[config.mk]
export PLATFORM = ihp-sg13g2
export DESIGN_NAME = spi_slave_ctrl_flat
export DESIGN_NICKNAME = d
export VERILOG_FILES = /design/src/rtl/spi_slave_ctrl_if.sv /design/src/rtl/spi_slave_ctrl.sv /design/src/flat_wrapper.sv
export SDC_FILE = /design/constraint.sdc
export NUM_CORES = 1
export LEC_CHECK = 0
export ABC_AREA = 1
export BUFFER_PORTS_ARGS = -buffer_cell sg13g2_buf_1
export CAP_MARGIN = 20
export CORE_ASPECT_RATIO = 1.2
export CORE_MARGIN = 22
export CORE_UTILIZATION = 40
export CTS_CLUSTER_SIZE = 8
export DETAILED_ROUTE_END_ITERATION = 12
export PLACE_DENSITY = 0.7
export SYNTH_ARGS = -nofsm -noshare
export SYNTH_HDL_FRONTEND = slang
export SYNTH_SLANG_ARGS = --single-unit
[constraint.sdc]
create_clock -name clk -period 1 [get_ports clk]
set_input_delay 0.05 -clock clk [delete_from_list [all_inputs] [get_ports clk]]
set_output_delay 0.05 -clock clk [all_outputs]
set_load 0.02 [all_outputs]
[src/rtl/spi_slave_ctrl_if.sv]
`default_nettype none
// +----------------------------------------------------------------------------+
// | Module   : spi_slave_ctrl_if                                               |
// | Brief    : SPI pin bundle plus TX buffer / RX strobe / status register view |
// | Revision : 1.0                                                             |
// +----------------------------------------------------------------------------+
interface spi_slave_ctrl_if #(
    parameter int CNT_W = 8
) ();
    logic             sclk;
    logic             ss_n;
    logic             mosi;
    logic             miso;
    logic             miso_oe;
    logic [7:0]       tx_data;
    logic             tx_wr;
    logic             tx_full;
    logic [7:0]       rx_data;
    logic             rx_valid;
    logic [CNT_W-1:0] ntx;
    logic             clear_ntx;
    logic             clear_flags;
    logic             underrun;
    logic             abort;

    modport slave (
        input  sclk, ss_n, mosi, tx_data, tx_wr, clear_ntx, clear_flags,
        output miso, miso_oe, tx_full, rx_data, rx_valid, ntx, underrun, abort
    );

    modport master (
        output sclk, ss_n, mosi, tx_data, tx_wr, clear_ntx, clear_flags,
        input  miso, miso_oe, tx_full, rx_data, rx_valid, ntx, underrun, abort
    );
endinterface
`default_nettype wire

[src/rtl/spi_slave_ctrl.sv]
`default_nettype none
// +----------------------------------------------------------------------------+
// | Module   : spi_slave_ctrl                                                  |
// | Brief    : Oversampled SPI mode-0 responder, LSB first, 8-bit bursts        |
// | Revision : 1.0                                                             |
// +----------------------------------------------------------------------------+
module spi_slave_ctrl #(
    parameter int SYNC_STAGES = 2,
    parameter int CNT_W       = 8
) (
    input  logic            clk,
    input  logic            rst,
    spi_slave_ctrl_if.slave bus
);
    typedef enum logic [1:0] {
        ST_WAIT_IDLE = 2'd0,
        ST_IDLE      = 2'd1,
        ST_SHIFT     = 2'd2
    } state_t;

    localparam logic [1:0] c_settle_max = 2'(SYNC_STAGES);

    logic [SYNC_STAGES-1:0] sclk_sync_q, ss_n_sync_q, mosi_sync_q;
    logic                   sclk_prev_q, ss_n_prev_q;
    logic                   w_sclk_s, w_ss_n_s, w_mosi_s;
    logic                   w_sclk_rise, w_sclk_fall, w_ss_fall;

    state_t           state_q, state_d;
    logic [1:0]       settle_q, settle_d;
    logic [7:0]       tx_buf_q, tx_buf_d;
    logic [7:0]       tx_shift_q, tx_shift_d;
    logic [7:0]       rx_shift_q, rx_shift_d;
    logic [7:0]       rx_data_q, rx_data_d;
    logic             tx_full_q, tx_full_d;
    logic             rx_valid_q, rx_valid_d;
    logic             byte_done_q, byte_done_d;
    logic [2:0]       bit_cnt_q, bit_cnt_d;
    logic [CNT_W-1:0] ntx_q, ntx_d;
    logic             underrun_q, underrun_d;
    logic             abort_q, abort_d;
    logic             w_load, w_byte_end, w_abort_set;

    assign w_sclk_s    = sclk_sync_q[SYNC_STAGES-1];
    assign w_ss_n_s    = ss_n_sync_q[SYNC_STAGES-1];
    assign w_mosi_s    = mosi_sync_q[SYNC_STAGES-1];
    assign w_sclk_rise = w_sclk_s & ~sclk_prev_q;
    assign w_sclk_fall = ~w_sclk_s & sclk_prev_q;
    assign w_ss_fall   = ~w_ss_n_s & ss_n_prev_q;

    always_comb begin
        state_d     = state_q;
        settle_d    = settle_q;
        tx_shift_d  = tx_shift_q;
        rx_shift_d  = rx_shift_q;
        rx_data_d   = rx_data_q;
        rx_valid_d  = 1'b0;
        bit_cnt_d   = bit_cnt_q;
        byte_done_d = byte_done_q;
        w_load      = 1'b0;
        w_byte_end  = 1'b0;
        w_abort_set = 1'b0;

        case (state_q)
            // Sync chain restarts at idle levels on reset; wait until it holds the real pin.
            ST_WAIT_IDLE: begin
                if (settle_q != c_settle_max) begin
                    settle_d = settle_q + 2'd1;
                end else if (w_ss_n_s) begin
                    state_d = ST_IDLE;
                end
            end
            ST_IDLE: begin
                if (w_ss_fall) begin
                    w_load      = 1'b1;
                    bit_cnt_d   = 3'd0;
                    byte_done_d = 1'b0;
                    state_d     = ST_SHIFT;
                end
            end
            ST_SHIFT: begin
                if (w_ss_n_s) begin
                    state_d     = ST_IDLE;
                    w_abort_set = (bit_cnt_q != 3'd0);
                    bit_cnt_d   = 3'd0;
                    byte_done_d = 1'b0;
                end else if (w_sclk_rise) begin
                    rx_shift_d = {w_mosi_s, rx_shift_q[7:1]};
                    bit_cnt_d  = bit_cnt_q + 3'd1;
                    if (bit_cnt_q == 3'd7) begin
                        rx_data_d   = rx_shift_d;
                        rx_valid_d  = 1'b1;
                        w_byte_end  = 1'b1;
                        byte_done_d = 1'b1;
                    end
                end else if (w_sclk_fall) begin
                    if (byte_done_q) begin
                        w_load      = 1'b1;
                        byte_done_d = 1'b0;
                    end else begin
                        tx_shift_d = {1'b0, tx_shift_q[7:1]};
                    end
                end
            end
            default: state_d = ST_WAIT_IDLE;
        endcase

        if (w_load) begin
            tx_shift_d = tx_full_q ? tx_buf_q : 8'h00;
        end

        // A write landing in the consume cycle refills the buffer immediately.
        tx_buf_d  = tx_buf_q;
        tx_full_d = tx_full_q & ~w_load;
        if (bus.tx_wr && (!tx_full_q || w_load)) begin
            tx_buf_d  = bus.tx_data;
            tx_full_d = 1'b1;
        end else if (bus.tx_wr) begin
            tx_full_d = 1'b1;
        end

        if (bus.clear_ntx) begin
            ntx_d = '0;
        end else if (w_byte_end) begin
            ntx_d = ntx_q + CNT_W'(1);
        end else begin
            ntx_d = ntx_q;
        end

        underrun_d = (w_load & ~tx_full_q) | (underrun_q & ~bus.clear_flags);
        abort_d    = w_abort_set | (abort_q & ~bus.clear_flags);
    end

    always_ff @(posedge clk) begin
        if (rst) begin
            sclk_sync_q <= '0;
            ss_n_sync_q <= '1;
            mosi_sync_q <= '0;
            sclk_prev_q <= 1'b0;
            ss_n_prev_q <= 1'b1;
            state_q     <= ST_WAIT_IDLE;
            settle_q    <= 2'd0;
            tx_buf_q    <= 8'h00;
            tx_shift_q  <= 8'h00;
            rx_shift_q  <= 8'h00;
            rx_data_q   <= 8'h00;
            tx_full_q   <= 1'b0;
            rx_valid_q  <= 1'b0;
            byte_done_q <= 1'b0;
            bit_cnt_q   <= 3'd0;
            ntx_q       <= '0;
            underrun_q  <= 1'b0;
            abort_q     <= 1'b0;
        end else begin
            sclk_sync_q <= {sclk_sync_q[SYNC_STAGES-2:0], bus.sclk};
            ss_n_sync_q <= {ss_n_sync_q[SYNC_STAGES-2:0], bus.ss_n};
            mosi_sync_q <= {mosi_sync_q[SYNC_STAGES-2:0], bus.mosi};
            sclk_prev_q <= w_sclk_s;
            ss_n_prev_q <= w_ss_n_s;
            state_q     <= state_d;
            settle_q    <= settle_d;
            tx_buf_q    <= tx_buf_d;
            tx_shift_q  <= tx_shift_d;
            rx_shift_q  <= rx_shift_d;
            rx_data_q   <= rx_data_d;
            tx_full_q   <= tx_full_d;
            rx_valid_q  <= rx_valid_d;
            byte_done_q <= byte_done_d;
            bit_cnt_q   <= bit_cnt_d;
            ntx_q       <= ntx_d;
            underrun_q  <= underrun_d;
            abort_q     <= abort_d;
        end
    end

    assign bus.miso     = (state_q == ST_SHIFT) ? tx_shift_q[0] : 1'b0;
    assign bus.miso_oe  = (state_q == ST_SHIFT);
    assign bus.tx_full  = tx_full_q;
    assign bus.rx_data  = rx_data_q;
    assign bus.rx_valid = rx_valid_q;
    assign bus.ntx      = ntx_q;
    assign bus.underrun = underrun_q;
    assign bus.abort    = abort_q;
endmodule
`default_nettype wire
[src/flat_wrapper.sv]
// flat-port wrapper written by rule: the top's interface ports become plain ports
module spi_slave_ctrl_flat 
#(
    parameter int SYNC_STAGES = 2,
    parameter int CNT_W       = 8
)
  (clk, rst, bus_sclk, bus_ss_n, bus_mosi, bus_tx_data, bus_tx_wr, bus_clear_ntx, bus_clear_flags, bus_miso, bus_miso_oe, bus_tx_full, bus_rx_data, bus_rx_valid, bus_ntx, bus_underrun, bus_abort);
  spi_slave_ctrl_if #(.CNT_W(CNT_W)) bus_i ();
  input  logic clk;
  input  logic rst;
  input wire logic [$bits(bus_i.sclk)-1:0] bus_sclk;
  input wire logic [$bits(bus_i.ss_n)-1:0] bus_ss_n;
  input wire logic [$bits(bus_i.mosi)-1:0] bus_mosi;
  input wire logic [$bits(bus_i.tx_data)-1:0] bus_tx_data;
  input wire logic [$bits(bus_i.tx_wr)-1:0] bus_tx_wr;
  input wire logic [$bits(bus_i.clear_ntx)-1:0] bus_clear_ntx;
  input wire logic [$bits(bus_i.clear_flags)-1:0] bus_clear_flags;
  output wire logic [$bits(bus_i.miso)-1:0] bus_miso;
  output wire logic [$bits(bus_i.miso_oe)-1:0] bus_miso_oe;
  output wire logic [$bits(bus_i.tx_full)-1:0] bus_tx_full;
  output wire logic [$bits(bus_i.rx_data)-1:0] bus_rx_data;
  output wire logic [$bits(bus_i.rx_valid)-1:0] bus_rx_valid;
  output wire logic [$bits(bus_i.ntx)-1:0] bus_ntx;
  output wire logic [$bits(bus_i.underrun)-1:0] bus_underrun;
  output wire logic [$bits(bus_i.abort)-1:0] bus_abort;
  assign bus_i.sclk = bus_sclk;
  assign bus_i.ss_n = bus_ss_n;
  assign bus_i.mosi = bus_mosi;
  assign bus_i.tx_data = bus_tx_data;
  assign bus_i.tx_wr = bus_tx_wr;
  assign bus_i.clear_ntx = bus_clear_ntx;
  assign bus_i.clear_flags = bus_clear_flags;
  assign bus_miso = bus_i.miso;
  assign bus_miso_oe = bus_i.miso_oe;
  assign bus_tx_full = bus_i.tx_full;
  assign bus_rx_data = bus_i.rx_data;
  assign bus_rx_valid = bus_i.rx_valid;
  assign bus_ntx = bus_i.ntx;
  assign bus_underrun = bus_i.underrun;
  assign bus_abort = bus_i.abort;
  spi_slave_ctrl #(.SYNC_STAGES(SYNC_STAGES), .CNT_W(CNT_W)) u_core (.clk(clk), .rst(rst), .bus(bus_i));
endmodule
* Yosys cells after proc, flatten, opt, wreduce, memory -nomap -nowiden
Cells that the tools add are included.
Word-level totals: bits in registers 60, output and inout bits 22, word-level logic and storage cells 100, input port bits 16
Operators by class: reductions and logical operators 16, add/sub/neg operators 3, eq/ne operators 12, bitwise operators 15, mux-type cells 36
Operators with widths (count):
- $mux 8 | 7
- $mux 1 | 19
- $ne 2x2->1 const B | 5
- $mux 3 | 3
- $add 8x1->8 const B | 1
- $reduce_and 4->1 | 2
- $and 1x1->1 | 7
- $mux 2 | 3
- $not 1->1 | 6
- $pmux 2 s3 | 1
- $pmux 3 s2 | 1
- $reduce_and 3->1 | 2
- $reduce_bool 2->1 | 3
- $reduce_and 5->1 | 1
- $ne 4x1->1 const B | 1
- $ne 4x3->1 const B | 1
- $pmux 1 s2 | 2
- $reduce_and 2->1 | 2
- $add 3x1->3 const B | 1
- $eq 3x3->1 const B | 1
- $ne 3x1->1 const B | 1
- $reduce_bool 3->1 | 1
- $add 2x1->2 const B | 1
- $eq 2x1->1 const B | 1
- other kinds (8) | 9

* Longest topological paths before layout
Gate-level depths: netlist (run 1).
word-level depth 10, gate-level depth with buffers 8, gate-level depth less buffers 8

* Worst setup path before layout (run 1)
Ideal clock, no wire load.
kind register to register, start register u_core.state_q[1], end register u_core.ntx_q[5] (netlist: u_core.bus.ntx[5]), clock period less this slack 1011 ps, setup slack -11 ps, arrival 887 ps, buffers on the path 0, cell stages (with the launch flop) 9, data required time 876 ps, library setup time 124 ps, cell sequence dfrbpq_1 inv_4 nor3_2 nand2_2 nor2_2 nand2_2 nor2_2 and2_1 nor3_2
Between the ends: cells in the longest elaborated chain, start to end 2
Ends and longest elaborated chain:
- from (decl) | RTL line spi_slave_ctrl.sv:28 | state_t state_q, state_d;
- from (signal assigned) | RTL line spi_slave_ctrl.sv:159 | state_q <= state_d;
- $eq 2x2->1 | RTL line spi_slave_ctrl.sv:63 | case (state_q)
- $mux 1 | RTL line spi_slave_ctrl.sv:63
- to (signal assigned) | RTL line spi_slave_ctrl.sv:169 | ntx_q <= ntx_d;
- to (decl) | RTL line spi_slave_ctrl.sv:38 | logic [CNT_W-1:0] ntx_q, ntx_d;
Every way passes these cells. A chain may end at the register's enable or synchronous reset.

* Worst setup path in the final report (run 1)
start register u_core.state_q[1], end register u_core.rx_data_q[6] (netlist: u_core.bus.rx_data[6])
Between the ends: cells in the longest elaborated chain, start to end 2
Ends and longest elaborated chain:
- $eq 2x2->1 | RTL line spi_slave_ctrl.sv:63
- $reduce_and 4->1 (no line)
- to (signal assigned) | RTL line spi_slave_ctrl.sv:164 | rx_data_q <= rx_data_d;
- to (decl) | RTL line spi_slave_ctrl.sv:33 | logic [7:0] rx_data_q, rx_data_d;
Every way passes these cells.

==> flow_summary.json, run 1 <==
{
  "status": "finished, violations left",
  "endpoint_kind": "flop",
  "failed_checks": "fanout limit, setup timing",
  "rsz0062_at_grt": "true",
  "p_int_mw": 4.61,
  "pre_cts_ws_ns": -0.0371,
  "drive_above_1_share": 0.165,
  "taps": 0,
  "area_growth_pct": 40.7,
  "fin_skew_ns": 0.0116,
  "power.share.clock": 0.347,
  "drv_cap": 0,
  "dpl.cell_count": 409,
  "avgSynthCellArea_um2": 17.0,
  "cts_buffers": 17,
  "fin_tns_setup_ns": -0.245,
  "finish.instance_area_um2": 6800,
  "synth_area_leaders": "dfrbpq_1, a21oi_1, nand2_1, o21ai_1, nand3_1",
  "power.leakage_nw": 338,
  "htree_levels": 4,
  "synth.distinct_cells": 26,
  "first_iter_violations": 65,
  "clock_latency_ns": 0.34,
  "die_y_um": 164,
  "cp-start-kind": "flop",
  "seqPwrFrac": 0.602,
  "worstMarginPinSlew_ns": 0.196,
  "wl_um": 8830,
  "layout_setup_ws_ns": -0.0451,
  "io_buffers": 37,
  "grt_use_total": 0.0537,
  "place_hpwl_um": 6320,
  "arrival_ns": 1.26,
  "final_antenna_net_count": 0,
  "synth_warnings": 1,
  "swShare": 0.157,
  "ys_seq_elements": 59,
  "whs_path_depth": 3,
  "clockBufferDepth": 2,
  "fin_cells": 466,
  "vias_per_cell": 4.94,
  "core_um2": 11700,
  "syn_area_um2": 4830,
  "path_max_fanout": 6,
  "wire_per_inst_um": 18.9,
  "drv_fanout": 1,
  "gr-total-overflow": 0,
  "layout_min_cycle_time_ns": 1.05,
  "max_slew_margin": 0.922,
  "vias": 2304,
  "cts_tree": "done",
  "ys_seq_area_frac": 0.598,
  "layout.nets": 479,
  "clockRootBuffer": "buf_4",
  "die_w_um": 144,
  "synth_area_leader_cell": "dfrbpq_1",
  "netlist_instances": 285,
  "cts.sinks": 59,
  "die_area_um2": 23700,
  "initial_core_util": 0.413,
  "power_switching_mw": 0.856,
  "drc": 0,
  "slew_violations": 0,
  "fmax_ghz": 0.957,
  "worstPathRequired_ns": 1.21,
  "num_io_pins": 38,
  "n_antenna_cell": 0,
  "place.gp.congestion": 0.501,
  "dpl-instance-area_um2": 5770,
  "yosysTopAreaCellShare": 0.598,
  "power_frac_comb": 0.050,
  "grt_max_degree": 17,
  "finalSetupViolCount": 13,
  "ff2ff_path_depth": 9,
  "clk_pin_slew_ns": 0.03,
  "finalHoldViolations": 0,
  "powerDensity_nw_per_um2": 805,
  "vdd_drop_max_mv": 8.40,
  "dr.pass1.iters": 4,
  "grt_pass1_wl_um": 14100,
  "rows": 31,
  "hold_ws_ns": 0.230,
  "min_period_over_period": 1.05,
  "grt_pass1_vias": 2382,
  "hold_path.class": "in2reg",
  "antenna_found_initial": 0,
  "worstSetupPathType": "reg2reg"
}
[critical path, cell delays in order (launching register included)]
cell and delay [ns]:
dfrbpq_2 0.20, inv_4 0.04, nor3_2 0.10, buf_2 0.12, nand2_2 0.06, nor2_2 0.09
buf_2 0.10, buf_8 0.07, o21ai_1 0.06, a21oi_1 0.07
[what timing repair did]
| item | 4_1_cts | 5_1_grt |
|---|---|---|
| setup endpoints to repair | 19 | 42 |
| pin swaps | 4 | 9 |
| cloned | 0 | 0 |
| hold buffers | 16 | 0 |
| endpoints found under the hold margin | 17 | 0 |
| resized for setup | 15 | 27 |
| setup buffers | 12 | 10 |
[stage by stage]
| stage | utilization | total power [mW] |
|---|---|---|
| 4_1_cts | 0.565 | 5.50 |
| 3_3_place_gp | 0.493 | 3.51 |
| 6_report | 0.581 | 5.47 |
| 2_1_floorplan | - | 3.45 |
| 3_5_place_dp | 0.493 | 3.52 |
| 5_1_grt | 0.581 | 5.66 |
[area by class of cell]
type	count	area, um^2
tie cells	59	428
flip-flops and latches	59	2900
clock inverters	5	27.2
fillers	656	4900
clock buffers	17	392
multi-input cells	188	1790
inverters	26	156
repair buffers	112	1110
[registers in the layout (all words and copies together) (netlist names), 2 cells and up]
name,flops
u_core.bus.ntx,8
u_core.bus.rx_data,8
u_core.tx_buf_q,8
u_core.tx_shift_q,8
u_core.rx_shift_q,7
u_core.bit_cnt_q,3
u_core.mosi_sync_q,2
u_core.sclk_sync_q,2
u_core.settle_q,2
u_core.ss_n_sync_q,2
u_core.state_q,2
[Yosys cell counts]
master,count
a21oi_1,53
a22oi_1,1
and2_1,2
buf_1,7
buf_2,2
buf_4,2
dfrbpq_1,59
inv_1,24
inv_2,1
inv_4,1
nand2_1,33
nand2_2,4
nand2b_1,6
nand2b_2,1
nand3_1,20
nand3b_1,1
nand4_1,3
nor2_1,16
nor2_2,3
nor2b_1,8
nor2b_2,1
nor3_1,5
nor3_2,4
o21ai_1,25
tiehi,1
xnor2_1,2
[cell usage in the layout (no fill, tap or decap), types with 8 or more instances in the layout]
cell / n
inv_1: 27
nand2_2: 15
tiehi: 59
a21oi_1: 47
buf_2: 10
nor2_1: 15
dfrbpq_1: 56
buf_1: 77
dlygate4sd3_1: 16
o21ai_1: 25
nand2_1: 22
nand3_1: 20
nor2b_1: 8
buf_8: 24
[worst paths after layout]
path,from,end,slack (ns)
setup / recovery,u_core.state_q[1],u_core.bus.rx_data[6],-0.05
setup reg to reg,u_core.state_q[1],u_core.bus.rx_data[6],-0.05
hold reg to reg,u_core.mosi_sync_q[0],u_core.mosi_sync_q[1],0.26
hold / removal,bus_sclk,u_core.sclk_sync_q[0],0.23
[power groups by stage]
stage | Combinational, mW | Clock, mW | Sequential [mW]
2_1_floorplan | 0.132 | 0 | 3.31
3_3_place_gp | 0.191 | 0 | 3.32
3_5_place_dp | 0.198 | 0 | 3.32
4_1_cts | 0.259 | 1.95 | 3.29
5_1_grt | 0.305 | 2.06 | 3.30
6_report | 0.275 | 1.90 | 3.29
[metal layers]
metal   wire length, um  vias up  GRT usage
Metal2             5090      962      0.145
Metal1                -     1300          -
Metal5                0        -          0
Metal4              220        0    0.00221
Metal3             3520       42     0.0778
[cell families (layout without fill, tap and decap cells)]
| family | Yosys count | after routing | share of synthesized area |
|---|---|---|---|
| AO/OA/AOI/OAI | 79 | 79 | 0.149 |
| XOR/XNOR | 2 | 2 | 0.00601 |
| buffers and inverters | 37 | 160 | 0.0511 |
| flip-flops | 59 | 59 | 0.598 |
| other | 1 | 59 | 0.00150 |
| AND/OR/NAND/NOR | 107 | 107 | 0.195 |
(Power assumes the default switching activity.)
==> inputs of run 2 (changes only) <==
- MAX_ROUTING_LAYER: default -> Metal4
- PLACE_DENSITY: 0.7 -> 0.67
- TNS_END_PERCENT: default -> 100
- clock period: 1 -> 1.35 ns (I/O delays scaled with it)
==> flow_summary.json, run 2 (synthesis results as in run 1) <==
{
  "htree_levels": 4,
  "power_frac_comb": 0.040,
  "core_um2": 11700,
  "fin_cells": 427,
  "hold_start": "rst",
  "layout_min_cycle_time_ns": 1.22,
  "grt_use_total": 0.0720,
  "cts.sinks": 59,
  "cp-start-kind": "flop",
  "clk_pin_slew_ns": 0.03,
  "io_buffers": 37,
  "cts_buffers": 17,
  "die_area_um2": 23700,
  "min_period_over_period": 0.906,
  "worstMarginPinSlew_ns": 0.273,
  "wl_um": 8060,
  "r2r_start": "u_core.state_q[1]",
  "drv_fanout": 1,
  "cp_slowest_cell": "dfrbpq_1",
  "clockRootBuffer": "buf_4",
  "layout_common_cells": "dfrbpq_1, tiehi, buf_1",
  "clock_latency_ns": 0.33,
  "final_antenna_net_count": 0,
  "grt_pass1_vias": 2226,
  "slew_violations": 0,
  "swShare": 0.152,
  "fin_tns_setup_ns": 0,
  "die_y_um": 164,
  "power.share.clock": 0.350,
  "taps": 0,
  "crit_top_cell": "nand3_1",
  "worstSetupPathType": "reg2reg",
  "p_int_mw": 3.38,
  "startpoint": "u_core.state_q[1]",
  "grt_max_degree": 17,
  "antenna_found_initial": 0,
  "gr-total-overflow": 0,
  "initial_core_util": 0.413,
  "cts_tree": "done",
  "seqPwrFrac": 0.611,
  "area_growth_pct": 29.1,
  "status": "finished, violations left",
  "dpl.cell_count": 387,
  "rsz0062_at_grt": "false",
  "finalHoldViolations": 0,
  "power.leakage_nw": 373,
  "power_switching_mw": 0.605,
  "place.gp.congestion": 0.628,
  "first_iter_violations": 89,
  "max_slew_margin": 0.891,
  "fmax_ghz": 0.818,
  "path_max_fanout": 7,
  "place_hpwl_um": 6100,
  "drive_above_1_share": 0.0820,
  "fin_skew_ns": 0.00259,
  "dr.pass1.iters": 4,
  "hold_path.class": "in2reg",
  "vias_per_cell": 4.89,
  "powerDensity_nw_per_um2": 640,
  "n_antenna_cell": 0,
  "layout.nets": 440,
  "path_cells": "inv_4, nor3_2, nand3_1, nand2_1, buf_1, nand3_1, a21oi_1",
  "vdd_drop_max_mv": 3.94,
  "arrival_ns": 1.43,
  "grt_pass1_wl_um": 13400,
  "drc": 0,
  "vias": 2089,
  "num_io_pins": 38,
  "failed_checks": "fanout limit",
  "cpPeakStageDelay_ns": 0.22,
  "wire_per_inst_um": 18.9,
  "fill_cells": 652,
  "endpoint_kind": "flop",
  "worstPathRequired_ns": 1.56,
  "finalSetupViolCount": 0,
  "drv_cap": 0,
  "rows": 31,
  "clockBufferDepth": 2,
  "die_w_um": 144
}
[run 2: what timing repair did]
action / 4_1_cts / 5_1_grt
endpoints found under the setup margin: 0 / 9
hold endpoints to repair: 14 / 0
setup buffers: 0 / 4
resized for setup: 0 / 1
hold buffers: 14 / 0
[run 2: path summary, 6_finish.rpt]
check,endpoint,slack [ns],cells past startpoint
worst max-delay path,u_core.tx_shift_q[6],0.13,7
worst min-delay path,u_core.mosi_sync_q[1],0.004,2
worst max register to register,u_core.tx_shift_q[6],0.13,7
worst min register to register,u_core.sclk_sync_q[1],0.26,1
[run 2: area by class of cell]
| cell class | count | area [um^2] | area share |
|---|---|---|---|
| flip-flops and latches | 59 | 2890 | 0.463 |
| multi-input cells | 188 | 1690 | 0.271 |
| inverters | 26 | 149 | 0.0239 |
| clock buffers | 17 | 392 | 0.0628 |
| repair buffers | 73 | 662 | 0.106 |
| clock inverters | 5 | 27.2 | 0.00436 |
| tie cells | 59 | 428 | 0.0686 |
[run 2: power by group through the flow]
| stage | clock network, mW | registers, mW | logic, mW |
|---|---|---|---|
| 4_1_cts | 1.43 | 2.44 | 0.155 |
| 6_report | 1.40 | 2.44 | 0.158 |
| 3_5_place_dp | 0 | 2.46 | 0.130 |
| 2_1_floorplan | 0 | 2.45 | 0.0980 |
| 3_3_place_gp | 0 | 2.46 | 0.128 |
| 5_1_grt | 1.51 | 2.44 | 0.181 |
[run 2: per-layer routing]
| metal | up-vias | track usage | wire, um |
|---|---|---|---|
| Metal4 | 0 | 0 | 54 |
| Metal2 | 849 | 0.141 | 4740 |
| Metal5 | - | - | 0 |
| Metal1 | 1223 | - | - |
| Metal3 | 17 | 0.0743 | 3270 |
[run 2: worst max-delay path, delay by kind of cell (launching register included)]
family | cells | cell delay, ns
simple gates | 4 | 0.61
flops | 1 | 0.22
buf+inv | 2 | 0.18
compound gates | 1 | 0.08
[run 2: through the flow]
| stage | power (mW) | instance area [um^2] | setup slack (ns) | hold slack (ns) | utilization |
|---|---|---|---|---|---|
| after floorplan | 2.55 | 5250 | 0.339 | 0.158 | - |
| after global placement | 2.59 | 5560 | 0.158 | 0.214 | 0.475 |
| after detailed placement | 2.59 | 5560 | 0.128 | 0.215 | 0.475 |
| after CTS | 4.02 | 6210 | 0.0982 | 0.0149 | 0.531 |
| after global routing | 4.13 | 6240 | 0.00215 | 0.0263 | 0.533 |
| final | 3.99 | 6240 | 0.127 | 0.00418 | 0.533 |
